### src/rtl/seg_scan_decoder.sv
// seg_scan_decoder: recovers per-digit BCD codes from a multiplexed 7-segment scan bus.
// Optional build macro SEG_ACTIVE_LOW_EN inverts seg/digit_sel for common-anode panels.
`default_nettype none

module seg_scan_decoder #(
   parameter int N_DIGITS   = 4,
   parameter int STABLE_CNT = 3
) (
   input  logic                  clk,
   input  logic                  rst_n,
   input  logic [6:0]            seg,
   input  logic [N_DIGITS-1:0]   digit_sel,
   input  logic                  frame_ready,
   output logic                  frame_valid,
   output logic [4*N_DIGITS-1:0] digits,
   output logic [N_DIGITS-1:0]   blank,
   output logic [N_DIGITS-1:0]   bad,
   output logic                  overrun
);

   localparam int            CW      = $clog2(STABLE_CNT + 1);
   localparam int            SW      = N_DIGITS + 7;
   localparam logic [CW-1:0] CNT_MAX = CW'(STABLE_CNT);
   localparam logic [CW-1:0] CNT_ONE = CW'(1);

   // Returns {bad, blank, code}
   function automatic logic [5:0] decode(input logic [6:0] p);
      case (p)
         7'b1111110: decode = 6'h00;
         7'b0110000: decode = 6'h01;
         7'b1101101: decode = 6'h02;
         7'b1111001: decode = 6'h03;
         7'b0110011: decode = 6'h04;
         7'b1011011: decode = 6'h05;
         7'b1011111: decode = 6'h06;
         7'b1110010: decode = 6'h07;
         7'b1111111: decode = 6'h08;
         7'b1111011: decode = 6'h09;
         7'b0000001: decode = 6'h0F;
         7'b0000000: decode = 6'h1A;
         default:    decode = 6'h2E;
      endcase
   endfunction

   logic [SW-1:0]         in_s;
`ifdef SEG_ACTIVE_LOW_EN
   assign in_s = ~{digit_sel, seg};
`else
   assign in_s = {digit_sel, seg};
`endif

   logic [SW-1:0]         samp_q, samp_d;
   logic [CW-1:0]         cnt_q, cnt_d;
   logic                  committed_q, committed_d;
   logic [4*N_DIGITS-1:0] sh_code_q, sh_code_d;
   logic [N_DIGITS-1:0]   sh_blank_q, sh_blank_d;
   logic [N_DIGITS-1:0]   sh_bad_q, sh_bad_d;
   logic [N_DIGITS-1:0]   seen_q, seen_d;
   logic                  frame_valid_q, frame_valid_d;
   logic [4*N_DIGITS-1:0] digits_q, digits_d;
   logic [N_DIGITS-1:0]   blank_q, blank_d;
   logic [N_DIGITS-1:0]   bad_q, bad_d;
   logic                  overrun_q, overrun_d;

   logic [N_DIGITS-1:0]   samp_sel;
   logic [5:0]            dec;
   logic                  commit;
   logic                  seen_full;
   logic                  stable;

   assign samp_sel  = samp_q[SW-1:7];
   assign dec       = decode(samp_q[6:0]);
   // cnt_q can only reach CNT_MAX on a one-hot sample, so samp_sel is one-hot here
   assign commit    = (cnt_q == CNT_MAX) && !committed_q;
   assign seen_full = &seen_q;
   assign stable    = (in_s == samp_q) && $onehot(in_s[SW-1:7]);

   always_comb begin
      samp_d        = in_s;
      cnt_d         = cnt_q;
      committed_d   = committed_q;
      sh_code_d     = sh_code_q;
      sh_blank_d    = sh_blank_q;
      sh_bad_d      = sh_bad_q;
      seen_d        = seen_full ? '0 : seen_q;
      frame_valid_d = frame_valid_q;
      digits_d      = digits_q;
      blank_d       = blank_q;
      bad_d         = bad_q;
      overrun_d     = overrun_q;

      if (commit) begin
         committed_d = 1'b1;
         seen_d      = seen_d | samp_sel;
         for (int i = 0; i < N_DIGITS; i++) begin
            if (samp_sel[i]) begin
               sh_code_d[4*i +: 4] = dec[3:0];
               sh_blank_d[i]       = dec[4];
               sh_bad_d[i]         = dec[5];
            end
         end
      end

      if (stable) begin
         cnt_d = (cnt_q == CNT_MAX) ? cnt_q : cnt_q + CNT_ONE;
      end else begin
         cnt_d       = CNT_ONE;
         committed_d = 1'b0;
      end

      if (seen_full) begin
         digits_d      = sh_code_q;
         blank_d       = sh_blank_q;
         bad_d         = sh_bad_q;
         frame_valid_d = 1'b1;
         if (frame_valid_q && !frame_ready) begin
            overrun_d = 1'b1;
         end
      end else if (frame_valid_q && frame_ready) begin
         frame_valid_d = 1'b0;
         overrun_d     = 1'b0;
      end
   end

   always_ff @(posedge clk) begin
      if (!rst_n) begin
         samp_q        <= '0;
         cnt_q         <= '0;
         committed_q   <= 1'b0;
         sh_code_q     <= '0;
         sh_blank_q    <= '0;
         sh_bad_q      <= '0;
         seen_q        <= '0;
         frame_valid_q <= 1'b0;
         digits_q      <= '0;
         blank_q       <= '0;
         bad_q         <= '0;
         overrun_q     <= 1'b0;
      end else begin
         samp_q        <= samp_d;
         cnt_q         <= cnt_d;
         committed_q   <= committed_d;
         sh_code_q     <= sh_code_d;
         sh_blank_q    <= sh_blank_d;
         sh_bad_q      <= sh_bad_d;
         seen_q        <= seen_d;
         frame_valid_q <= frame_valid_d;
         digits_q      <= digits_d;
         blank_q       <= blank_d;
         bad_q         <= bad_d;
         overrun_q     <= overrun_d;
      end
   end

   assign frame_valid = frame_valid_q;
   assign digits      = digits_q;
   assign blank       = blank_q;
   assign bad         = bad_q;
   assign overrun     = overrun_q;

endmodule

`default_nettype wire

### config.mk
export PLATFORM = ihp-sg13g2
export DESIGN_NAME = seg_scan_decoder
export DESIGN_NICKNAME = d
export VERILOG_FILES = /design/src/rtl/seg_scan_decoder.sv
export SDC_FILE = /design/constraint.sdc
export NUM_CORES = 1
export LEC_CHECK = 0
export BUFFER_PORTS_ARGS = -buffer_cell sg13g2_buf_2
export CORE_MARGIN = 24
export CORE_UTILIZATION = 55
export CTS_CLUSTER_DIAMETER = 150
export DETAILED_ROUTE_END_ITERATION = 7
export PLACE_DENSITY = 0.82
export SYNTH_ARGS = -nofsm -noshare
export SYNTH_HDL_FRONTEND = slang
export SYNTH_SLANG_ARGS = --single-unit
### constraint.sdc
create_clock -name clk -period 1.5 [get_ports clk]
set_input_delay 0.15 -clock clk [delete_from_list [all_inputs] [get_ports clk]]
set_output_delay 0.15 -clock clk [all_outputs]
set_load 0.03 [all_outputs]
==> results of run 1 <==
-- area by class of cell --
class | count | area [µm²] | share of cell area [%]
flip-flops and latches | 68 | 3330 | 45.4
tie cells | 68 | 494 | 6.73
repair buffers | 76 | 733 | 10.0
clock buffers | 17 | 392 | 5.34
clock inverters | 12 | 65.3 | 0.891
multi-input cells | 206 | 2260 | 30.9
inverters | 10 | 54.4 | 0.742
-- critical path: cells and delay by family (launching register included) --
family | cells | cell delay, ns
and+or+nand+nor | 2 | 0.31
buffers and inverters | 2 | 0.34
DFF | 1 | 0.19
AOI/OAI and AO/OA | 3 | 0.42
-- sequential cells by signal (all words and copies together), names as in the netlist --
name	cells
cnt_q	2
seen_q	4
sh_code_q	16
bad	4
sh_blank_q	4
sh_bad_q	4
samp_q	11
frame_valid	1
blank	4
committed_q	1
digits	16
overrun	1
-- path summary, 6_finish.rpt --
path                         to  slack, ns   startpoint
hold / removal        digits[0]       0.03        rst_n
setup / recovery  sh_code_q[15]       0.12    samp_q[5]
hold reg to reg     sh_bad_q[1]       0.30  sh_bad_q[1]
setup reg to reg  sh_code_q[15]       0.12    samp_q[5]
-- routing by layer --
layer	share of wire [%]	GRT usage, %	vias to the layer above
Metal5	0	0	-
Metal4	4.3	0.483	0
Metal3	41	9.08	46
Metal2	55	16.3	1009
Metal1	-	-	1321
-- through the flow --
stage / cell area, µm² / std cells / power (mW)
detailed placement: 6700 / 417 / 2.64
global placement: 6700 / 417 / 2.63
floorplan: 6390 / 371 / 2.61
global route: 7330 / 457 / 4.10
CTS: 7330 / 457 / 3.99
finish: 7330 / 457 / 3.97
-- cell usage in the layout (no fill, tap or decap), drive strengths merged, types with 4 or more instances in the layout --
cell | netlist | routed
buf | 19 | 82
dfrbpq | 68 | 68
tiehi | 1 | 68
and2 | 44 | 44
o21ai | 29 | 29
mux2 | 28 | 28
inv | 10 | 22
a21oi | 18 | 18
nand2 | 13 | 13
dlygate4sd3 | 0 | 11
nor2 | 10 | 10
xor2 | 9 | 9
nand3 | 9 | 9
or2 | 6 | 6
nor2b | 6 | 6
nand4 | 5 | 5
a22oi | 4 | 4
and4 | 4 | 4
-- power by group --
group / switching [mW] / internal, mW
clock network: 0.512 / 0.827
registers: 0.0141 / 2.47
logic: 0.0872 / 0.0658
-- cell families (layout without fill, tap and decap cells) --
kind of cell           count (synthesis)  after routing  share of synthesized area (%)
buffers and inverters                 29            115                           5.04
XOR/XNOR                              12             12                           2.95
other                                  1             68                          0.123
AO/OA/AOI/OAI                         55             55                           8.92
multiplexers                          28             28                           8.61
flip-flops                            68             68                           56.5
AND/OR/NAND/NOR                      111            111                           17.9
-- timing repair --
action / 4_1_cts / 5_1_grt
hold endpoints to repair: 11 / 0
hold buffers: 11 / 0
resized for setup: 0 / 1
setup endpoints to repair: 0 / 2
==> metrics.yaml, run 1 <==
status:
  status: "finished, violations left"
  failed_checks: "max-fanout violations"
floorplanning:
  tap_cells: 0
  die_area_mm2: 0.0230
  fp.dieH_um: 152
  die_x_um: 152
  core_mm2: 0.0101
  rows: 26
  ioPinCount: 40
  start_util_pct: 58.2
route:
  wl_metal4_um: 431
  dr.pass1.iters: 4
  wire_per_inst_um: 22.0
  drc: 0
  vias: 2376
  drt_iter0_markers: 200
  viasPerCell: 5.20
  wl_metal2_mm: 5.54
  wl_metal3_mm: 4.07
  ant_nets: 0
  wl_mm: 10.0
yosys:
  synth_top_area_share_pct: 56.5
  syn_area_per_cell_um2: 19.4
  synth.distinct_cells: 34
  yosysMostFrequentCell: "dfrbpq_1"
  synthTopCellsByCount: "dfrbpq_1, and2_1, o21ai_1, mux2_1, a21oi_1"
  ys_seq_area_share_pct: 56.5
  synth_top_cell_by_area: "dfrbpq_1"
  ys_warn_count: 1
  syn_inst: 304
  syn-cell-area_mm2: 0.00590
  synth_area_leaders: "dfrbpq_1, mux2_1, and2_1, o21ai_1, a21oi_1"
  yosys_register_bits: 68
  ys.flop_type: "dfrbpq_1"
timing:
  fmax_mhz: 724
  max_slew_margin_pct: 84.3
  setup_viol_count_final: 0
  fin_crit_sh_pct: 92.1
  tightest_slew_ns: 0.394
  hold_ws_ns: 0.0286
  fin_skew_ns: 0.00371
  finalHoldViolations: 0
  final_max_slew_viol_count: 0
  min_period_ns: 1.38
  rsz0062_at_grt: "false"
  finalSetupTns_ns: 0
  drv_fanout: 1
  finalWorstSetupSlack_ns: 0.119
clocking:
  ctsLongestPathBuffers: 2
  cts_tree: "done"
  postCtsSetupBuffers: 0
  cts-buffers-inserted: 17
  htree_levels: 4
  worstSkewPairLatency_ns: 0.33
  path_clk_slew_ns: 0.03
  clock-sinks: 68
  cts-root-buf: "buf_4"
hold_path:
  hold_depth: 2
  min_path_type: "in2reg"
cells_and_area:
  drive_above_1_share_pct: 15.1
  antennaDiodeCount: 0
  nets: 461
  final_util_pct: 72.3
  syn2layout_area_growth_pct: 24.3
  fill_cells: 459
power:
  leakagePower_nw: 219
  power_density_mw_per_mm2: 542
  irDropWorstVdd_v: 0.00659
grt:
  antenna_found_initial: 0
  grt_pass1_wl_mm: 16.0
  grt_usage_pct: 6.24
  grt_pass1_vias: 2451
  grt_max_degree: 17
  grt_overflow: 0
placement:
  pre_cts_slack_ns: 0.151
  dpl.hpwl_mm: 7.55
  port_buffers: 39
  gp_congestion: 0.503
critical_path:
  max_stage_delay_ns: 0.24
  cp_slowest_cell: "a221oi_1"
  path_cells: "buf_1, nand3b_1, o21ai_1, a221oi_1, nand4_1, buf_2, o21ai_1"
  setup.worst_path.class: "reg2reg"
  critical_path_arrival_ns: 1.58
  critical_path_required_ns: 1.70
  start_kind: "register"
  cpMostUsedCell: "o21ai_1"
  critPathMaxFanout: 8
  rr_worst_depth: 7
  end_kind: "register"
flow_run:
  cap_violations: 0
(Power assumes the default switching activity.)
==> run 2: changes to the inputs <==
==> constraint.sdc (replaced) <==
create_clock -name clk -period 1.4 [get_ports clk]
set_input_delay 0.14 -clock clk [delete_from_list [all_inputs] [get_ports clk]]
set_output_delay 0.14 -clock clk [all_outputs]
set_load 0.03 [all_outputs]
==> metrics.yaml, run 2 (synthesis results as in run 1) <==
critical_path:
  end_kind: "register"  # unchanged
  setup.worst_path.class: "reg2reg"  # unchanged
  critical_path_required_ns: 1.60  # was 1.70 ns
  critical_path_arrival_ns: 1.49  # was 1.58 ns
  reg2reg_from: "samp_q[6]"  # was samp_q[5]
  critPathMaxFanout: 8  # unchanged
  rr_worst_depth: 7  # unchanged
  start_kind: "register"  # unchanged
  r2r_setup_slack_ns: 0.11  # was 0.12 ns
  r2r_end: "sh_bad_q[3]"  # was sh_code_q[15]
clocking:
  worstSkewPairLatency_ns: 0.33  # about the same
  postCtsSetupBuffers: 0  # unchanged
  cts_tree: "done"  # unchanged
  cts-root-buf: "buf_4"  # unchanged
  clock-sinks: 68  # unchanged
  htree_levels: 4  # unchanged
  ctsLongestPathBuffers: 2  # unchanged
  cts-buffers-inserted: 17  # unchanged
  path_clk_slew_ns: 0.03  # about the same
timing:
  fmax_mhz: 774  # was 724 MHz
  fin_crit_sh_pct: 92.3  # was 92.1%
  setup_viol_count_final: 0  # unchanged
  finalSetupTns_ns: 0  # unchanged
  min_period_ns: 1.29  # was 1.38 ns
  final_max_slew_viol_count: 0  # unchanged
  tightest_slew_ns: 0.402  # was 0.394 ns
  finalHoldViolations: 0  # unchanged
  fin_skew_ns: 0.00439  # was 0.00371 ns
  rsz0062_at_grt: "false"  # unchanged
  max_slew_margin_pct: 84.0  # was 84.3%
  drv_fanout: 1  # unchanged
  finalWorstSetupSlack_ns: 0.108  # was 0.119 ns
grt:
  grt_overflow: 0  # unchanged
  busiest_layer: "Metal2"  # unchanged
  grt_max_degree: 17  # unchanged
  grtUsagemetal4_pct: 0.773  # was 0.483%
  use_metal2_pct: 15.9  # was 16.3%
  antenna_found_initial: 0  # unchanged
  use_metal3_pct: 9.01  # was 9.08%
  grt_usage_pct: 6.19  # was 6.24%
  grt_pass1_wl_mm: 16.2  # was 16.0 mm
  grt_pass1_vias: 2573  # was 2,451
floorplanning:
  die_area_mm2: 0.0230  # unchanged
  core_mm2: 0.0101  # unchanged
  tap_cells: 0  # unchanged
  ioPinCount: 40  # unchanged
  start_util_pct: 58.2  # unchanged
  fp.dieH_um: 152  # unchanged
  die_x_um: 152  # unchanged
  rows: 26  # unchanged
placement:
  dp.cells: 419  # was 417
  pre_cts_slack_ns: 0.112  # was 0.151 ns
  gp_congestion: 0.507  # was 0.503
  port_buffers: 39  # unchanged
  dpl.hpwl_mm: 7.55  # about the same
cells_and_area:
  stdcell_count: 459  # was 457
  syn2layout_area_growth_pct: 24.4  # was 24.3%
  drive_above_1_share_pct: 15.0  # was 15.1%
  final_cell_mix: "dfrbpq_1, tiehi, and2_1"  # unchanged
  fill_cells: 443  # was 459
  antennaDiodeCount: 0  # unchanged
  nets: 463  # was 461
power:
  pwr-share-comb_pct: 3.9  # about the same
  power_density_mw_per_mm2: 579  # was 542 mW/mm²
  clkPwrFrac_pct: 33.6  # was 33.7%
  netSwitchingFraction_pct: 15.4  # about the same
  power_switching_uw: 654  # was 613 µW
  irDropWorstVdd_v: 0.00435  # was 0.00659 V
  intPower_mw: 3.60  # was 3.36 mW
  pwr-share-seq_pct: 62.5  # was 62.4%
  leakagePower_nw: 222  # was 219 nW
route:
  dr.pass1.iters: 4  # unchanged
  wl_mm: 9.91  # was 10.0 mm
  wire_per_inst_um: 21.6  # was 22.0 µm
  ant_nets: 0  # unchanged
  viasPerCell: 5.33  # was 5.20
  vias: 2446  # was 2,376
  drt_iter0_markers: 200  # unchanged
  drc: 0  # unchanged
hold_path:
  min_path_type: "in2reg"  # unchanged
  hold_end: "samp_q[0]"  # was digits[0]
  hold_depth: 2  # unchanged
  min-delay-start: "rst_n"  # unchanged
flow_run:
  cap_violations: 0  # unchanged
status:
  status: "finished, violations left"  # unchanged
  failed_checks: "max-fanout violations"  # unchanged
run 2: power groups by stage:
stage	Clock [mW]	Combinational [mW]	Sequential (mW)
floorplan	0	0.116	2.68
global placement	0	0.137	2.68
detailed placement	0	0.141	2.68
CTS	1.46	0.160	2.66
global route	1.54	0.187	2.66
finish	1.43	0.167	2.66
run 2: worst max path at each step:
stage / startpoint / end / slack (ns) / depth (start not counted)
2_1_floorplan: samp_q[4] / sh_code_q[1] / 0.33 / 6
3_3_place_gp: samp_q[3] / sh_code_q[13] / 0.19 / 7
3_5_place_dp: samp_q[5] / sh_bad_q[1] / 0.11 / 7
4_1_cts: samp_q[5] / sh_bad_q[3] / 0.09 / 7
5_1_grt: samp_q[0] / sh_code_q[6] / 0.04 / 6
6_report: samp_q[6] / sh_bad_q[3] / 0.11 / 7
run 2: what timing repair did:
| item | CTS | global route |
|---|---|---|
| endpoints found under the setup margin | 0 | 8 |
| endpoints found under the hold margin | 11 | 0 |
| hold buffers | 11 | 0 |
| gates resized for setup | 0 | 2 |
run 2: critical path: stages (launching register included):
cell and delay (ns):
dfrbpq_1 0.25, buf_1 0.14, nor3_1 0.06, a21o_1 0.13, a22oi_1 0.15, nand4_1 0.16, buf_2 0.17, o21ai_1 0.11
run 2: metal layers:
metal,wire length (µm),share of wire [%],up-vias
Metal2,5450,55,1052
Metal1,-,-,1330
Metal3,4060,41,62
Metal4,395,4.0,2
Metal5,4,0.040,-
run 2: per-stage QoR:
step | cell area (µm²) | utilization, % | hold WS (ns) | power [mW]
detailed placement | 6700 | 66.1 | 0.294 | 2.82
finish | 7340 | 72.4 | 0.0130 | 4.25
global route | 7340 | 72.4 | 0.00419 | 4.39
CTS | 7340 | 72.4 | 0.00638 | 4.27
global placement | 6700 | 66.1 | 0.285 | 2.82
floorplan | 6390 | - | 0.227 | 2.79
run 2: final cells by class:
class	instances	area (µm²)	area share, %
clock buffers	17	392	5.34
clock inverters	12	65.3	0.890
inverters	10	54.4	0.741
multi-input cells	206	2260	30.8
flip-flops and latches	68	3330	45.4
tie cells	68	494	6.72
repair buffers	78	742	10.1
==> run 3: changes to the inputs <==
==> constraint.sdc (replaced) <==
create_clock -name clk -period 1.2 [get_ports clk]
set_input_delay 0.12 -clock clk [delete_from_list [all_inputs] [get_ports clk]]
set_output_delay 0.12 -clock clk [all_outputs]
set_load 0.03 [all_outputs]
==> metrics.yaml, run 3 (synthesis results as in run 1) <==
placement:
  dpl.hpwl_mm: 7.31  # was 7.55 mm
  postPlaceCellArea_mm2: 0.00679  # was 0.00670 mm²
  pre_cts_slack_ns: 0.0280  # was 0.112 ns
  gp_congestion: 0.494  # was 0.507
  port_buffers: 39  # unchanged
route:
  drt_iter0_markers: 163  # was 200
  drc: 0  # unchanged
  vias: 2441  # was 2,446
  viasPerCell: 5.19  # was 5.33
  ant_nets: 0  # unchanged
  wl_mm: 9.52  # was 9.91 mm
  dr.pass1.iters: 4  # unchanged
  wire_per_inst_um: 20.3  # was 21.6 µm
hold_path:
  min_path_type: "in2reg"  # unchanged
power:
  power_density_mw_per_mm2: 666  # was 579 mW/mm²
  irDropWorstVdd_v: 0.00442  # was 0.00435 V
  leakagePower_nw: 219  # was 222 nW
floorplanning:
  fp.dieH_um: 152  # unchanged
  tap_cells: 0  # unchanged
  die_x_um: 152  # unchanged
  core_mm2: 0.0101  # unchanged
  die_area_mm2: 0.0230  # unchanged
  ioPinCount: 40  # unchanged
  start_util_pct: 58.2  # unchanged
  rows: 26  # unchanged
critical_path:
  setup.worst_path.class: "reg2reg"  # unchanged
  critical_path_arrival_ns: 1.37  # was 1.49 ns
  critPathMaxFanout: 6  # was 8
  start_kind: "register"  # unchanged
  end_kind: "register"  # unchanged
  critical_path_required_ns: 1.41  # was 1.60 ns
grt:
  antenna_found_initial: 0  # unchanged
  grt_overflow: 0  # unchanged
  grt_usage_pct: 5.94  # was 6.19%
  grt_pass1_wl_mm: 15.7  # was 16.2 mm
  grt_pass1_vias: 2586  # was 2,573
  grt_max_degree: 17  # unchanged
cells_and_area:
  fill_cells: 422  # was 443
  multi_input_area_mm2: 0.00228  # was 0.00226 mm²
  design_area_mm2: 0.00748  # was 0.00734 mm²
  final_common_cell: "tiehi"
  drive_above_1_share_pct: 16.8  # was 15.0%
  nets: 474  # was 463
  syn2layout_area_growth_pct: 26.7  # was 24.4%
  antennaDiodeCount: 0  # unchanged
  seqCellArea_mm2: 0.00334  # was 0.00333 mm²
  final_cell_mix: "tiehi, dfrbpq_1, and2_1, buf_2, buf_1"  # was dfrbpq_1, tiehi, and2_1
clocking:
  postCtsSetupBuffers: 0  # unchanged
  cts-buffers-inserted: 17  # unchanged
  ctsLongestPathBuffers: 2  # unchanged
  path_clk_slew_ns: 0.03  # about the same
  worstSkewPairLatency_ns: 0.33  # about the same
  clock-sinks: 68  # unchanged
  htree_levels: 4  # unchanged
  cts_tree: "done"  # unchanged
  cts-root-buf: "buf_4"  # unchanged
status:
  status: "finished, violations left"  # unchanged
  failed_checks: "max-fanout violations"  # unchanged
timing:
  fin_skew_ns: 0.00377  # was 0.00439 ns
  finalWorstSetupSlack_ns: 0.0377  # was 0.108 ns
  final_max_slew_viol_count: 0  # unchanged
  min_period_ns: 1.16  # was 1.29 ns
  tightest_slew_ns: 0.218  # was 0.402 ns
  rsz0062_at_grt: "false"  # unchanged
  fin_crit_sh_pct: 96.9  # was 92.3%
  max_slew_margin_pct: 91.3  # was 84.0%
  drv_fanout: 1  # unchanged
  finalHoldViolations: 0  # unchanged
  hold_ws_ns: 0.125  # was 0.0130 ns
  setup_viol_count_final: 0  # unchanged
  fmax_mhz: 860  # was 774 MHz
  finalSetupTns_ns: 0  # unchanged
flow_run:
  cap_violations: 0  # unchanged
## run 3: cell count changes in the layout (fill, tap and decap cells not counted), sizes merged
cell / previous run / this run
buf: 84 / 94
dlygate4sd3: 11 / 12
## run 3: what timing repair did
item                                   CTS  global route
resized for setup                        0            10
hold buffers                            12             0
setup endpoints to repair                0            19
endpoints found under the hold margin   12             0
## run 3: final cells by class
class                           count  area share, %
Clock buffer                       17           5.24
Clock inverter                     12          0.874
Inverter                           10          0.728
Multi-Input combinational cell    206           30.4
Sequential cell                    68           44.7
Tie cell                           68           6.60
Timing Repair Buffer               89           11.4
## run 3: per-stage QoR
| step | cells | util (%) | total power, mW |
|---|---|---|---|
| 5_1_grt | 470 | 73.7 | 5.15 |
| 3_5_place_dp | 429 | 66.9 | 3.30 |
| 3_3_place_gp | 429 | 66.9 | 3.30 |
| 2_1_floorplan | 371 | - | 3.26 |
| 6_report | 470 | 73.7 | 4.98 |
| 4_1_cts | 470 | 73.4 | 4.99 |
## run 3: worst max-delay path, cell delays in order (launching register included)
cell and delay (ns):
dfrbpq_1 0.24, buf_1 0.13, and3_2 0.18, a221oi_1 0.11, a221oi_1 0.19, buf_2 0.14, a21oi_1 0.06
## run 3: final timing paths
| check | start | end | slack (ns) | depth (start not counted) |
|---|---|---|---|---|
| setup reg to reg | samp_q[6] | sh_code_q[13] | 0.04 | 6 |
| setup / recovery | samp_q[6] | sh_code_q[13] | 0.04 | 6 |
| hold reg to reg | sh_bad_q[2] | sh_bad_q[2] | 0.30 | 2 |
| hold / removal | rst_n | sh_blank_q[0] | 0.13 | 3 |
## run 3: report_power, final
group	total, mW	internal, mW	switching (mW)
Combinational	0.207	0.0954	0.112
Clock	1.66	1.03	0.631
Sequential	3.11	3.09	0.0188
## run 3: metal layers
layer	GRT usage (%)	wire length, µm
Metal4	0.116	217
Metal2	14.9	5240
Metal3	9.36	4060
Metal5	0	3
